===== config.mk =====
export PLATFORM = asap7
export DESIGN_NAME = ttc_sync_ctrl_flat
export DESIGN_NICKNAME = d
export VERILOG_FILES = /design/src/rtl/ttc_sync_ctrl_if.sv /design/src/rtl/ttc_sync_ctrl.sv /design/src/flat_wrapper.sv
export SDC_FILE = /design/constraint.sdc
export NUM_CORES = 1
export LEC_CHECK = 0
export ABC_AREA = 1
export BUFFER_PORTS_ARGS = -buffer_cell BUFx2_ASAP7_75t_R
export CORE_MARGIN = 0.5
export CORE_UTILIZATION = 50
export CORNER = BC
export DETAILED_ROUTE_END_ITERATION = 16
export PLACE_DENSITY = 0.71
export SLEW_MARGIN = 20
export SYNTH_ARGS = -nofsm -noshare
export SYNTH_HDL_FRONTEND = slang
export SYNTH_SLANG_ARGS = --single-unit

===== constraint.sdc =====
# times in ps, capacitances in fF
create_clock -name clock -period 395 [get_ports clock]
set_input_delay 59.25 -clock clock [delete_from_list [all_inputs] [get_ports clock]]
set_output_delay 59.25 -clock clock [all_outputs]
set_load 3 [all_outputs]

===== src/rtl/ttc_sync_ctrl_if.sv =====
// ttc_sync_ctrl_if: TTC strobe, configuration and status bundle for the sync controller
interface ttc_sync_ctrl_if #(parameter int MXBXN = 12);
  logic             ttc_bx0_in;
  logic             ttc_resync_in;
  logic             sw_resync_req;
  logic             auto_resync_en;
  logic [MXBXN-1:0] bxn_offset_cfg;
  logic             bxn_sync_err;
  logic             cnt_reset;
  logic             ttc_resync;
  logic             ttc_bx0;
  logic [MXBXN-1:0] bxn_offset;
  logic [2:0]       state;
  logic             locked;
  logic [31:0]      bx0_cnt;
  logic [15:0]      err_cnt;
  logic [1:0]       retry_cnt;
  modport master (
    output ttc_bx0_in, ttc_resync_in, sw_resync_req, auto_resync_en, bxn_offset_cfg, bxn_sync_err, cnt_reset,
    input  ttc_resync, ttc_bx0, bxn_offset, state, locked, bx0_cnt, err_cnt, retry_cnt
  );
  modport slave (
    input  ttc_bx0_in, ttc_resync_in, sw_resync_req, auto_resync_en, bxn_offset_cfg, bxn_sync_err, cnt_reset,
    output ttc_resync, ttc_bx0, bxn_offset, state, locked, bx0_cnt, err_cnt, retry_cnt
  );
endinterface


===== src/rtl/ttc_sync_ctrl.sv =====
// ttc_sync_ctrl: TTC resync/bx0 lock controller with automatic retry and statistics
module ttc_sync_ctrl #(
  parameter int               MXBXN     = 12,
  parameter logic [MXBXN-1:0] LHC_CYCLE = 12'd3564,
  parameter int               LOCK_BX0S = 4,
  parameter int               MAX_RETRY = 3
) (
  input logic            clock,
  input logic            reset,
  ttc_sync_ctrl_if.slave bus
);
  typedef enum logic [2:0] {
    IDLE     = 3'd0,
    RESYNC   = 3'd1,
    WAIT_BX0 = 3'd2,
    CHECK    = 3'd3,
    LOCKED   = 3'd4,
    ERROR    = 3'd5
  } state_t;
  localparam int TMO = 2 * int'(LHC_CYCLE) - 1;
  localparam int GW = $clog2(LOCK_BX0S + 1);
  localparam logic [MXBXN-1:0] OFF_MAX = MXBXN'(int'(LHC_CYCLE) - 1);
  state_t           state_q, state_d;
  logic [GW-1:0]    good_q, good_d;
  logic [1:0]       retry_q, retry_d;
  logic [1:0]       chk_q;
  logic [12:0]      timer_q;
  logic             ttc_bx0_q, ttc_resync_q, locked_q;
  logic [MXBXN-1:0] offset_q;
  logic [31:0]      bx0_cnt_q;
  logic [15:0]      err_cnt_q;
  logic             rs, active, strobe, timeout, fault, err_inc;
  assign rs      = bus.ttc_resync_in | bus.sw_resync_req;
  assign active  = state_q inside {WAIT_BX0, CHECK, LOCKED};
  assign strobe  = chk_q[1];
  assign timeout = active && !bus.ttc_bx0_in && timer_q == 13'(TMO - 1);
  assign fault   = timeout || (strobe && bus.bxn_sync_err && state_q inside {CHECK, LOCKED});
  // a resync request swallows a coincident fault so it is never counted
  assign err_inc = fault && !rs && err_cnt_q != '1;
  always_comb begin
    state_d = state_q;
    retry_d = retry_q;
    good_d  = (state_q == RESYNC) ? '0 : good_q;
    if (rs) begin
      state_d = RESYNC;
      retry_d = '0;
    end else if (fault) begin
      if (bus.auto_resync_en && int'(retry_q) < MAX_RETRY) begin
        state_d = RESYNC;
        retry_d = retry_q + 2'd1;
      end else begin
        state_d = ERROR;
      end
    end else begin
      case (state_q)
        RESYNC:   state_d = WAIT_BX0;
        WAIT_BX0: state_d = bus.ttc_bx0_in ? CHECK : WAIT_BX0;
        CHECK: if (strobe) begin
          good_d  = good_q + GW'(1);
          state_d = (good_q == GW'(LOCK_BX0S - 1)) ? LOCKED : CHECK;
        end
        default: ;
      endcase
    end
  end
  always_ff @(posedge clock) begin
    if (reset) begin
      state_q      <= IDLE;
      good_q       <= '0;
      retry_q      <= '0;
      chk_q        <= '0;
      timer_q      <= '0;
      ttc_bx0_q    <= 1'b0;
      ttc_resync_q <= 1'b0;
      locked_q     <= 1'b0;
      offset_q     <= '0;
      bx0_cnt_q    <= '0;
      err_cnt_q    <= '0;
    end else begin
      state_q      <= state_d;
      good_q       <= good_d;
      retry_q      <= retry_d;
      chk_q        <= {chk_q[0], bus.ttc_bx0_in};
      timer_q      <= (active && !bus.ttc_bx0_in) ? timer_q + 13'd1 : '0;
      ttc_bx0_q    <= bus.ttc_bx0_in;
      ttc_resync_q <= state_q == RESYNC;
      locked_q     <= state_d == LOCKED;
      if (state_q == RESYNC) offset_q <= (bus.bxn_offset_cfg > OFF_MAX) ? OFF_MAX : bus.bxn_offset_cfg;
      bx0_cnt_q    <= bus.cnt_reset ? '0 : bx0_cnt_q + 32'(bus.ttc_bx0_in);
      err_cnt_q    <= bus.cnt_reset ? '0 : err_cnt_q + 16'(err_inc);
    end
  end
  assign bus.ttc_bx0    = ttc_bx0_q;
  assign bus.ttc_resync = ttc_resync_q;
  assign bus.bxn_offset = offset_q;
  assign bus.state      = state_q;
  assign bus.locked     = locked_q;
  assign bus.bx0_cnt    = bx0_cnt_q;
  assign bus.err_cnt    = err_cnt_q;
  assign bus.retry_cnt  = retry_q;
endmodule

===== src/flat_wrapper.sv =====
// flat-port wrapper written by rule: the top's interface ports become plain ports
module ttc_sync_ctrl_flat 
#(
  parameter int               MXBXN     = 12,
  parameter logic [MXBXN-1:0] LHC_CYCLE = 12'd3564,
  parameter int               LOCK_BX0S = 4,
  parameter int               MAX_RETRY = 3
)
  (clock, reset, bus_ttc_bx0_in, bus_ttc_resync_in, bus_sw_resync_req, bus_auto_resync_en, bus_bxn_offset_cfg, bus_bxn_sync_err, bus_cnt_reset, bus_ttc_resync, bus_ttc_bx0, bus_bxn_offset, bus_state, bus_locked, bus_bx0_cnt, bus_err_cnt, bus_retry_cnt);
  ttc_sync_ctrl_if #(.MXBXN(MXBXN)) bus_i ();
  input logic clock;
  input logic reset;
  input wire logic [$bits(bus_i.ttc_bx0_in)-1:0] bus_ttc_bx0_in;
  input wire logic [$bits(bus_i.ttc_resync_in)-1:0] bus_ttc_resync_in;
  input wire logic [$bits(bus_i.sw_resync_req)-1:0] bus_sw_resync_req;
  input wire logic [$bits(bus_i.auto_resync_en)-1:0] bus_auto_resync_en;
  input wire logic [$bits(bus_i.bxn_offset_cfg)-1:0] bus_bxn_offset_cfg;
  input wire logic [$bits(bus_i.bxn_sync_err)-1:0] bus_bxn_sync_err;
  input wire logic [$bits(bus_i.cnt_reset)-1:0] bus_cnt_reset;
  output wire logic [$bits(bus_i.ttc_resync)-1:0] bus_ttc_resync;
  output wire logic [$bits(bus_i.ttc_bx0)-1:0] bus_ttc_bx0;
  output wire logic [$bits(bus_i.bxn_offset)-1:0] bus_bxn_offset;
  output wire logic [$bits(bus_i.state)-1:0] bus_state;
  output wire logic [$bits(bus_i.locked)-1:0] bus_locked;
  output wire logic [$bits(bus_i.bx0_cnt)-1:0] bus_bx0_cnt;
  output wire logic [$bits(bus_i.err_cnt)-1:0] bus_err_cnt;
  output wire logic [$bits(bus_i.retry_cnt)-1:0] bus_retry_cnt;
  assign bus_i.ttc_bx0_in = bus_ttc_bx0_in;
  assign bus_i.ttc_resync_in = bus_ttc_resync_in;
  assign bus_i.sw_resync_req = bus_sw_resync_req;
  assign bus_i.auto_resync_en = bus_auto_resync_en;
  assign bus_i.bxn_offset_cfg = bus_bxn_offset_cfg;
  assign bus_i.bxn_sync_err = bus_bxn_sync_err;
  assign bus_i.cnt_reset = bus_cnt_reset;
  assign bus_ttc_resync = bus_i.ttc_resync;
  assign bus_ttc_bx0 = bus_i.ttc_bx0;
  assign bus_bxn_offset = bus_i.bxn_offset;
  assign bus_state = bus_i.state;
  assign bus_locked = bus_i.locked;
  assign bus_bx0_cnt = bus_i.bx0_cnt;
  assign bus_err_cnt = bus_i.err_cnt;
  assign bus_retry_cnt = bus_i.retry_cnt;
  ttc_sync_ctrl #(.MXBXN(MXBXN), .LHC_CYCLE(LHC_CYCLE), .LOCK_BX0S(LOCK_BX0S), .MAX_RETRY(MAX_RETRY)) u_core (.clock(clock), .reset(reset), .bus(bus_i));
endmodule

==> impl_results.md, run 1 <==
* # DRC at 0
* Routability cong. at 0.541
* H-tree depth at 3
* Crit path cell chain: NAND3x1, AOI21x1, INVx2, OAI21x1, NAND3x2, NOR3x1, XOR2x2, NOR2x2
* Setup_tns at 0 ps
* Leakage at 0.0443 uW
* YS warnings at 1
* Status: finished clean
* Finish-stage setup viols at 0
* Vias in the first global route at 4,452
* R2R setup slack at 143 ps
* Design area at 76.5 um^2
* Fin nets at 665
* Critical path class: reg -> reg
* Post-CTS setup buffers at 0
* Hold Crit Depth at 2
* Min Tclk post-route at 252 ps
* Area grow syn2layout at 15.6%
* Hold path start: bus_bxn_offset_cfg[10]
* Post-place instance area at 74.3 um^2
* Vias per cell at 6.21
* Ports at 88
* Worst Reg-to-Reg Cells at 8
* Starting DRT DRC Count at 85
* Share of layout cells above drive strength 1 at 24.8%
* DR WL/cell at 1.54 um
* CTS Buf Count at 9
* Fin cells at 734
* # diodes at 0
* Async SR Flop Fraction at 0%
* Worst Tran Pin Value at 174 ps
* TritonCTS clock tree: done
* Clk Tree Root Cell: BUFx4
* PwrDens at 8280 mW/mm^2
* Max Fanout on Critical Path at 8
* Row count at 42
* Critical path's top delay family: simple AND/OR/NAND/NOR gates
* Critical path arrival at 287 ps
* Cts hold-fix bufs at 0
* Crit path max-delay cell type: DFFHQNx1
* Worst Hold End: u_core.bus.bxn_offset[10]
* Register area share after synthesis at 37.4%
* M4 Wirelength at 60 um
* Pin count of the biggest net entering global routing at 30
* Syn Nets at 576
* Die Y at 12.5 um
* M3 wire length at 559 um
* Placeable Area at 130 um^2
* Antenna-violating nets left at 0
* Via Count at 4,560
* Slowest stage delay, CP at 62 ps
* Peak VDD IR at 3.10 mV
* Worst Setup Start Kind: flip-flop
* Hpwl dp at 877 um
* Starting Density at 51.0%
* Die width at 12.5 um
* Max-slew violations at 0
* Die area at 156 um^2
* Achievable Freq at 3980 MHz
* Max clock buf depth at 2
* Detailed Route WL at 1.13 mm
* Clock transition time at the flip-flop clock pins of the worst setup and hold paths at 20 ps
* Dpl cells at 718
* Syn Inst Count at 556
* Final global-route overflow total at 0
* Worst Path Required at 430 ps
* Reg2reg start: u_core.bus.state[1]
* Worst rel slew slack at 45.7%
* Mapped Avg Cell Area at 0.119 um^2
* CP bufs+invs at 1
* Capturing point of the worst reg2reg path: u_core.bus.err_cnt[11]
* Wl on M2 at 464 um
* Fin. Hold Viols at 0
* CTS sink count at 85
* Clock skew at 3.17 ps
* HP Class: in -> reg
* Post_cts resized at 0
* Predominant post-synthesis flop cell: DFFHQNx1
* First-pass iteration count of the detailed router at 3
* Gr usage total at 9.34%
* Library cells used by synthesis at 32
* Tcrit/Tclk final at 63.7%
* Flops & latches, synth at 85
* Worst-Skew Late Latency at 48 ps
* First-pass GRT wire length at 1.87 mm
* Max-cap viol count at 0
* Worst setup EP type: flip-flop
* I/O Buffers at 87
* Post-Syn Area at 66.2 um^2
* Unrepaired setup endpoints after global routing: no
==> layer usage <==
layer | part of all wire (%) | vias to the layer above | GRT usage [%]
M1 | - | 1922 | -
M2 | 41 | 2404 | 20.6
M3 | 50 | 172 | 19.1
M4 | 5.3 | 62 | 2.53
M5 | 3.7 | 0 | 3.37
M6 | 0 | 0 | 0
M7 | 0 | - | 0
==> flip-flops by register name (all words and copies together), names as in the netlist <==
register and flops:
u_core.bus.bx0_cnt 32, u_core.bus.locked 1, u_core.bus.err_cnt 16, u_core.bus.ttc_resync 1, u_core.bus.retry_cnt 2, u_core.timer_q 13
u_core.bus.state 3, u_core.good_q 3, u_core.chk_q 2, u_core.bus.bxn_offset 12
==> worst reg2reg max path: cells and delay by family, from the launching register on <==
family	cells	stage delay (ps)
AO/OA/AOI/OAI	2	40
flip-flops	1	62
XOR/XNOR	1	28
AND/OR/NAND/NOR	4	100
buffers and inverters	1	9
==> through the flow <==
stage	hold slack [ps]	setup WS [ps]	utilization (%)	total power, uW
2_1_floorplan	35.2	166	-	379
3_3_place_gp	36.0	153	57.2	393
3_5_place_dp	36.9	146	57.2	393
4_1_cts	24.3	145	58.9	637
5_1_grt	22.9	135	58.9	649
6_report	26.3	143	58.9	634
==> cell usage in the layout (no fill, tap or decap), types with 2 or more instances in the layout <==
| cell type | n |
|---|---|
| AND2x2 | 17 |
| AND3x1 | 45 |
| AND4x1 | 4 |
| AND5x1 | 2 |
| AO21x1 | 23 |
| AOI21x1 | 28 |
| AOI221x1 | 7 |
| BUFx2 | 88 |
| BUFx24 | 2 |
| BUFx4 | 9 |
| DFFHQNx1 | 85 |
| INVx1 | 116 |
| INVx2 | 3 |
| INVx3 | 2 |
| INVx5 | 2 |
| NAND2x1 | 59 |
| NAND2x2 | 3 |
| NAND3x1 | 14 |
| NOR2x1 | 75 |
| NOR2x2 | 4 |
| NOR3x1 | 5 |
| OA21x2 | 20 |
| OAI21x1 | 13 |
| OR3x1 | 2 |
| OR4x1 | 6 |
| XOR2x1 | 2 |
| XOR2x2 | 5 |
==> synthesized netlist by cell type (2+ instances only) <==
master | n | area (um^2)
OR3x1 | 2 | 0.175
NOR2x1 | 75 | 6.56
AND5x1 | 2 | 0.233
NAND3x1 | 14 | 2.25
AOI21x1 | 28 | 3.27
AND3x1 | 45 | 3.94
BUFx2 | 9 | 0.656
OAI21x1 | 13 | 1.52
NAND2x1 | 59 | 5.16
OR4x1 | 6 | 0.612
DFFHQNx1 | 85 | 24.8
INVx1 | 116 | 5.07
INVx2 | 3 | 0.175
NOR3x1 | 5 | 0.802
NAND2x2 | 3 | 0.437
XOR2x1 | 2 | 0.350
XOR2x2 | 5 | 0.802
OA21x2 | 20 | 2.04
NOR2x2 | 4 | 0.583
AND4x1 | 4 | 0.408
AOI221x1 | 7 | 1.43
AND2x2 | 17 | 1.49
AO21x1 | 23 | 2.01
==> report_power, final <==
group          internal [uW]  total (uW)  switching [uW]  leakage (uW)
Clock                    136         254             118       0.00191
Combinational           19.7        48.2            28.5        0.0285
Sequential               328         332            3.67        0.0140
Total                    483         634             150        0.0443
==> logic make-up (layout without fill, tap and decap cells) <==
| kind of cell | after synthesis | after routing | share of synthesized area [%] |
|---|---|---|---|
| XOR/XNOR | 7 | 7 | 1.74 |
| AO/OA/AOI/OAI | 94 | 94 | 16.1 |
| AND/OR/NAND/NOR | 239 | 239 | 35.3 |
| flip-flops | 85 | 85 | 37.4 |
| buffers and inverters | 131 | 225 | 9.43 |
==> how the worst max path moves through the flow <==
stage | from | end | slack (ps) | cells after the start
after floorplan | u_core.bus.state[2] | u_core.bus.err_cnt[11] | 166 | 10
after global placement | u_core.bus.state[1] | u_core.bus.err_cnt[11] | 153 | 8
after detailed placement | u_core.bus.state[1] | u_core.bus.err_cnt[11] | 146 | 8
after CTS | u_core.bus.state[1] | u_core.bus.err_cnt[11] | 145 | 8
after global routing | u_core.bus.state[1] | u_core.bus.err_cnt[11] | 135 | 8
final | u_core.bus.state[1] | u_core.bus.err_cnt[11] | 143 | 8
==> area by class of cell <==
class / count / area (um^2)
fillers: 733 / 53.3
multi-input cells: 340 / 35.2
flip-flops and latches: 85 / 24.8
repair buffers: 88 / 6.43
inverters: 121 / 5.44
well taps: 84 / 2.45
clock buffers: 13 / 1.98
clock inverters: 3 / 0.248
Note: power is estimated with default switching activity, not from simulation.
==> run 2: changes to the inputs <==
--- a/config.mk
+++ b/config.mk
@@ -5,13 +5,13 @@
 export SDC_FILE = /design/constraint.sdc
 export NUM_CORES = 1
 export LEC_CHECK = 0
-export ABC_AREA = 1
+export ABC_AREA = 0
 export BUFFER_PORTS_ARGS = -buffer_cell BUFx2_ASAP7_75t_R
 export CORE_MARGIN = 0.5
 export CORE_UTILIZATION = 50
 export CORNER = BC
 export DETAILED_ROUTE_END_ITERATION = 16
-export PLACE_DENSITY = 0.71
+export PLACE_DENSITY = 0.74
 export SLEW_MARGIN = 20
 export SYNTH_ARGS = -nofsm -noshare
 export SYNTH_HDL_FRONTEND = slang
==> constraint.sdc (replaced) <==
# times in ps, capacitances in fF
create_clock -name clock -period 210 [get_ports clock]
set_input_delay 31.5 -clock clock [delete_from_list [all_inputs] [get_ports clock]]
set_output_delay 31.5 -clock clock [all_outputs]
set_load 3 [all_outputs]
==> impl_results.md, run 2 <==
* Worst rel slew slack at 73.9%
* Yosys top cell area share at 42.2%
* Hold_ws at 6.47 ps
* Fin. Hold Viols at 0
* Tcrit/Tclk final at 107%
* Max clock buf depth at 2
* Vias in the first global route at 4,432
* Post-synth top area cell: DFFHQNx1
* Mapped Avg Cell Area at 0.122 um^2
* Clk Tree Root Cell: BUFx4
* Worst-Skew Late Latency at 48 ps
* CTS sink count at 85
* Via Count at 4,731
* Final global-route overflow total at 0
* Leakage at 0.0540 uW
* Min Tclk post-route at 225 ps
* Vias per cell at 6.49
* Flops & latches, synth at 85
* Pin count of the biggest net entering global routing at 18
* Async SR Flop Fraction at 0%
* Post-synth top cells: INVx1, DFFHQNx1, OR3x1, AND3x1
* Worst Reg-to-Reg Cells at 7
* Most frequent cells in the layout: INVx1, BUFx2, DFFHQNx1
* Capturing point of the worst reg2reg path: u_core.bus.bx0_cnt[26]
* Status: finished, violations left
* Worst Setup Start Kind: flip-flop
* Die width at 11.8 um
* Routability cong. at 0.543
* R2R setup slack at -15 ps
* Worst setup EP type: flip-flop
* Clock skew at 2.96 ps
* Syn Nets at 499
* Unrepaired setup endpoints after global routing: yes
* # diodes at 0
* Area grow syn2layout at 29.0%
* Worst Hold End: u_core.bus.bxn_offset[1]
* Setup_tns at -86.2 ps
* Die area at 140 um^2
* Share of layout cells above drive strength 1 at 40.1%
* Detailed Route WL at 1.11 mm
* Hold Crit Depth at 4
* Critical path arrival at 265 ps
* Clock transition time at the flip-flop clock pins of the worst setup and hold paths at 20 ps
* TritonCTS clock tree: done
* Ports at 88
* Row count at 39
* Placeable Area at 113 um^2
* HP Class: in -> reg
* Critical path class: reg -> reg
* Failing checks: negative setup slack
* Register area share after synthesis at 42.2%
* YS warnings at 1
* Fin nets at 666
* Worst Path Required at 250 ps
* Fin cells at 729
* Starting DRT DRC Count at 76
* Largest cells by area after synthesis: DFFHQNx1, INVx1, OR3x1, AND3x1, OR4x1
* Finish-stage setup viols at 20
* M3 wire length at 528 um
* Max Fanout on Critical Path at 4
* Predominant post-synthesis flop cell: DFFHQNx1
* Achievable Freq at 4440 MHz
* M4 Wirelength at 97 um
* Die Y at 11.8 um
* Post-Syn Area at 58.7 um^2
* Dpl cells at 699
* Hold path start: bus_bxn_offset_cfg[1]
* DR WL/cell at 1.52 um
* Commonest non-fill, non-tap cell in the layout: INVx1
* Reg2reg start: u_core.bus.bx0_cnt[11]
* Max-slew violations at 0
* PwrDens at 14,400 mW/mm^2
* Syn Inst Count at 479
* Gr usage total at 9.93%
* I/O Buffers at 87
* Peak VDD IR at 6.22 mV
* CTS Buf Count at 9
* # DRC at 0
* Worst Tran Pin Value at 83.5 ps
* Post-place instance area at 72.4 um^2
* Wl on M2 at 438 um
* Starting Density at 51.8%
* Design area at 75.7 um^2
* Max-cap viol count at 0
* First-pass GRT wire length at 1.83 mm
* Hpwl dp at 839 um
* Most frequent cell after synthesis: INVx1
* First-pass iteration count of the detailed router at 2
* Library cells used by synthesis at 28
* Final worst slack at -15.0 ps
* Max reg flops at 32
* Pwr Total at 1090 uW
* H-tree depth at 3
* Antenna-violating nets left at 0
-- run 2: how the worst max path moves through the flow --
stage                                      start                endpoint  depth (start not counted)
after floorplan            u_core.bus.bx0_cnt[0]  u_core.bus.bx0_cnt[29]                          7
after global placement    u_core.bus.bx0_cnt[12]  u_core.bus.bx0_cnt[29]                          6
after detailed placement  u_core.bus.bx0_cnt[12]  u_core.bus.bx0_cnt[29]                          6
after CTS                 u_core.bus.bx0_cnt[12]  u_core.bus.bx0_cnt[29]                          6
after global routing      u_core.bus.bx0_cnt[11]  u_core.bus.bx0_cnt[26]                          7
final                     u_core.bus.bx0_cnt[11]  u_core.bus.bx0_cnt[26]                          7
-- run 2: critical path: stages (launching register included) --
cell and delay, ps:
DFFHQNx1 40, OR5x1 38, OR3x1 21, OR5x1 35
BUFx3 19, OR5x1 35, NAND2x1 10, AND3x1 18
-- run 2: layout make-up --
type	instances	area [um^2]
tap	78	2.27
inverter	96	4.20
timing repair buffer	171	14.2
clock buffer	11	1.27
sequential	85	24.8
fill	632	37.5
multi-input combinational	283	28.5
clock inverter	5	0.394
-- run 2: layer usage --
metal	vias up	GRT usage (%)	share of wire, %
M7	-	0	0
M6	0	0	0
M5	0	3.79	4.1
M4	53	2.56	8.7
M3	278	19.5	48
M2	2454	22.9	39
M1	1946	-	-
-- run 2: report_power, final --
group,internal (uW),total (uW),switching (uW)
Clock,160,380,220
Sequential,617,621,4.58
Combinational,39.6,86.4,46.7
Total,816,1090,272
-- run 2: logic make-up (layout without fill, tap and decap cells) --
kind of cell              Yosys count  after routing  share of synthesized area, %
and+or+nand+nor                   200            200                          31.4
buffers and inverters             111            283                          9.15
DFF                                85             85                          42.2
AOI/OAI and AO/OA                  72             72                          14.1
xor gates and xnor gates           11             11                          3.03
-- run 2: what timing repair did --
item,4_1_cts,5_1_grt
cloned,1,0
endpoints found under the hold margin,2,0
hold buffers,1,0
endpoints found under the setup margin,27,34
setup buffers,7,5
pin swaps,19,23
resized for setup,8,7
-- run 2: per-stage QoR --
step / worst slack, ps / util [%]
floorplan: -35.9 / -
global placement: -27.2 / 64.0
detailed placement: -28.3 / 64.0
CTS: -19.3 / 66.4
global route: -17.2 / 66.9
finish: -15.0 / 66.9
==> run 3: changes to the inputs <==
--- a/config.mk
+++ b/config.mk
@@ -12,6 +12,7 @@
 export CORNER = BC
 export DETAILED_ROUTE_END_ITERATION = 16
 export PLACE_DENSITY = 0.74
+export SKIP_CTS_REPAIR_TIMING = 1
 export SLEW_MARGIN = 20
 export SYNTH_ARGS = -nofsm -noshare
 export SYNTH_HDL_FRONTEND = slang
==> impl_results.md, run 3 (synthesis gave the netlist of run 2 again) <==
* Status: finished, violations left
* Failing checks: negative setup slack
* Die Y at 11.8 um
* Worst Hold End: u_core.bus.bxn_offset[1]
* Critical path depth at 7
* Commonest non-fill, non-tap cell in the layout: INVx1
* Tcrit/Tclk final at 106%
* Min Tclk post-route at 223 ps
* Capturing point of the worst reg2reg path: u_core.bus.bx0_cnt[26]
* First-pass iteration count of the detailed router at 3
* Antenna-violating nets left at 0
* Worst rel slew slack at 74.1%
* Leakage at 0.0534 uW
* Setup_tns at -110 ps
* Max Fanout on Critical Path at 5
* H-tree depth at 3
* Via Count at 4,734
* Crit path cell chain: OR5x1, OR3x1, OR5x1, BUFx3, OR5x1, NAND2x1, AND3x1
* HP Class: in -> reg
* Worst setup EP type: flip-flop
* # DRC at 0
* Reg2reg start: u_core.bus.bx0_cnt[8]
* DR WL/cell at 1.52 um
* Vias in the first global route at 4,363
* Final global-route overflow total at 0
* Hpwl dp at 839 um
* CTS Buf Count at 9
* Worst Path Required at 250 ps
* R2R setup slack at -13 ps
* Worst Setup Start Kind: flip-flop
* Max-cap viol count at 0
* Clock skew at 3.07 ps
* Achievable Freq at 4490 MHz
* Starting Density at 51.8%
* Max-slew violations at 0
* Worst Reg-to-Reg Cells at 7
* Gr usage total at 9.68%
* Fin. Hold Viols at 0
* Critical path class: reg -> reg
* Post-place instance area at 72.4 um^2
* Multi-input combinational cell area at 28.5 um^2
* Launch point of the worst path: u_core.bus.bx0_cnt[8]
* Fin cells at 728
* PwrDens at 14,400 mW/mm^2
* Routability cong. at 0.543
* Starting DRT DRC Count at 85
* Top cell by count, worst path: OR5x1
* Max reg flops at 32
* Ports at 88
* Die area at 140 um^2
* Area grow syn2layout at 28.6%
* Placeable Area at 113 um^2
* Row count at 39
* Max clock buf depth at 2
* Finish-stage setup viols at 21
* Slowest stage delay, CP at 40 ps
* Most frequent cells in the layout: INVx1, BUFx2, DFFHQNx1
* # diodes at 0
* First-pass GRT wire length at 1.79 mm
* Final worst slack at -12.7 ps
* Worst-Skew Late Latency at 48 ps
* Die width at 11.8 um
* Design area at 75.4 um^2
* Hold path start: bus_bxn_offset_cfg[1]
* Hold Crit Depth at 4
* CTS sink count at 85
* Detailed Route WL at 1.11 mm
* Hold_ws at 6.39 ps
* Clk Tree Root Cell: BUFx4
* Pwr Total at 1090 uW
* Unrepaired setup endpoints after global routing: yes
* Critical path's top delay family: simple AND/OR/NAND/NOR gates
* Share of layout cells above drive strength 1 at 40.0%
* Dpl cells at 699
* Fillers at 623
* Vias per cell at 6.50
* Peak VDD IR at 6.21 mV
* Crit path max-delay cell type: DFFHQNx1
* Clock transition time at the flip-flop clock pins of the worst setup and hold paths at 20 ps
* Pin count of the biggest net entering global routing at 18
* Worst Tran Pin Value at 82.8 ps
* Register area at 24.8 um^2
* CP bufs+invs at 1
* TritonCTS clock tree: done
* Fin nets at 665
* I/O Buffers at 87
* Critical path arrival at 263 ps
-- run 3: layout make-up --
type	instances	area share, %
clock buffer	11	1.68
multi-input combinational	283	37.8
clock inverter	5	0.522
timing repair buffer	170	18.5
inverter	96	5.57
tap	78	3.02
sequential	85	32.9
-- run 3: metal layers --
| metal | vias to the layer above | wire (um) | global-route usage [%] |
|---|---|---|---|
| M3 | 274 | 523 | 18.8 |
| M5 | 0 | 45 | 3.64 |
| M6 | 0 | 0 | 0 |
| M1 | 1944 | - | - |
| M7 | - | 0 | 0 |
| M2 | 2464 | 435 | 22.5 |
| M4 | 52 | 101 | 2.56 |
-- run 3: through the flow --
| step | worst slack (ps) | utilization (%) |
|---|---|---|
| floorplan | -35.9 | - |
| global placement | -27.2 | 64.0 |
| detailed placement | -28.3 | 64.0 |
| CTS | -26.2 | 65.5 |
| global route | -16.7 | 66.7 |
| finish | -12.7 | 66.7 |
-- run 3: worst reg2reg max path, stage delays in order, from the launching register on --
cell and delay (ps):
DFFHQNx1 40, OR5x1 38, OR3x1 22, OR5x1 37, BUFx3 19, OR5x1 30
NAND2x1 10, AND3x1 18
-- run 3: worst max path at each step --
| stage | to | slack [ps] |
|---|---|---|
| floorplan | u_core.bus.bx0_cnt[29] | -36 |
| global placement | u_core.bus.bx0_cnt[29] | -27 |
| detailed placement | u_core.bus.bx0_cnt[29] | -28 |
| CTS | u_core.bus.bx0_cnt[29] | -26 |
| global route | u_core.bus.bx0_cnt[29] | -17 |
| finish | u_core.bus.bx0_cnt[26] | -13 |
-- run 3: power breakdown --
group | switching, uW | leakage [uW] | internal, uW
clock | 220 | 0.00128 | 160
sequential | 4.56 | 0.0140 | 617
combinational | 46.6 | 0.0382 | 39.6
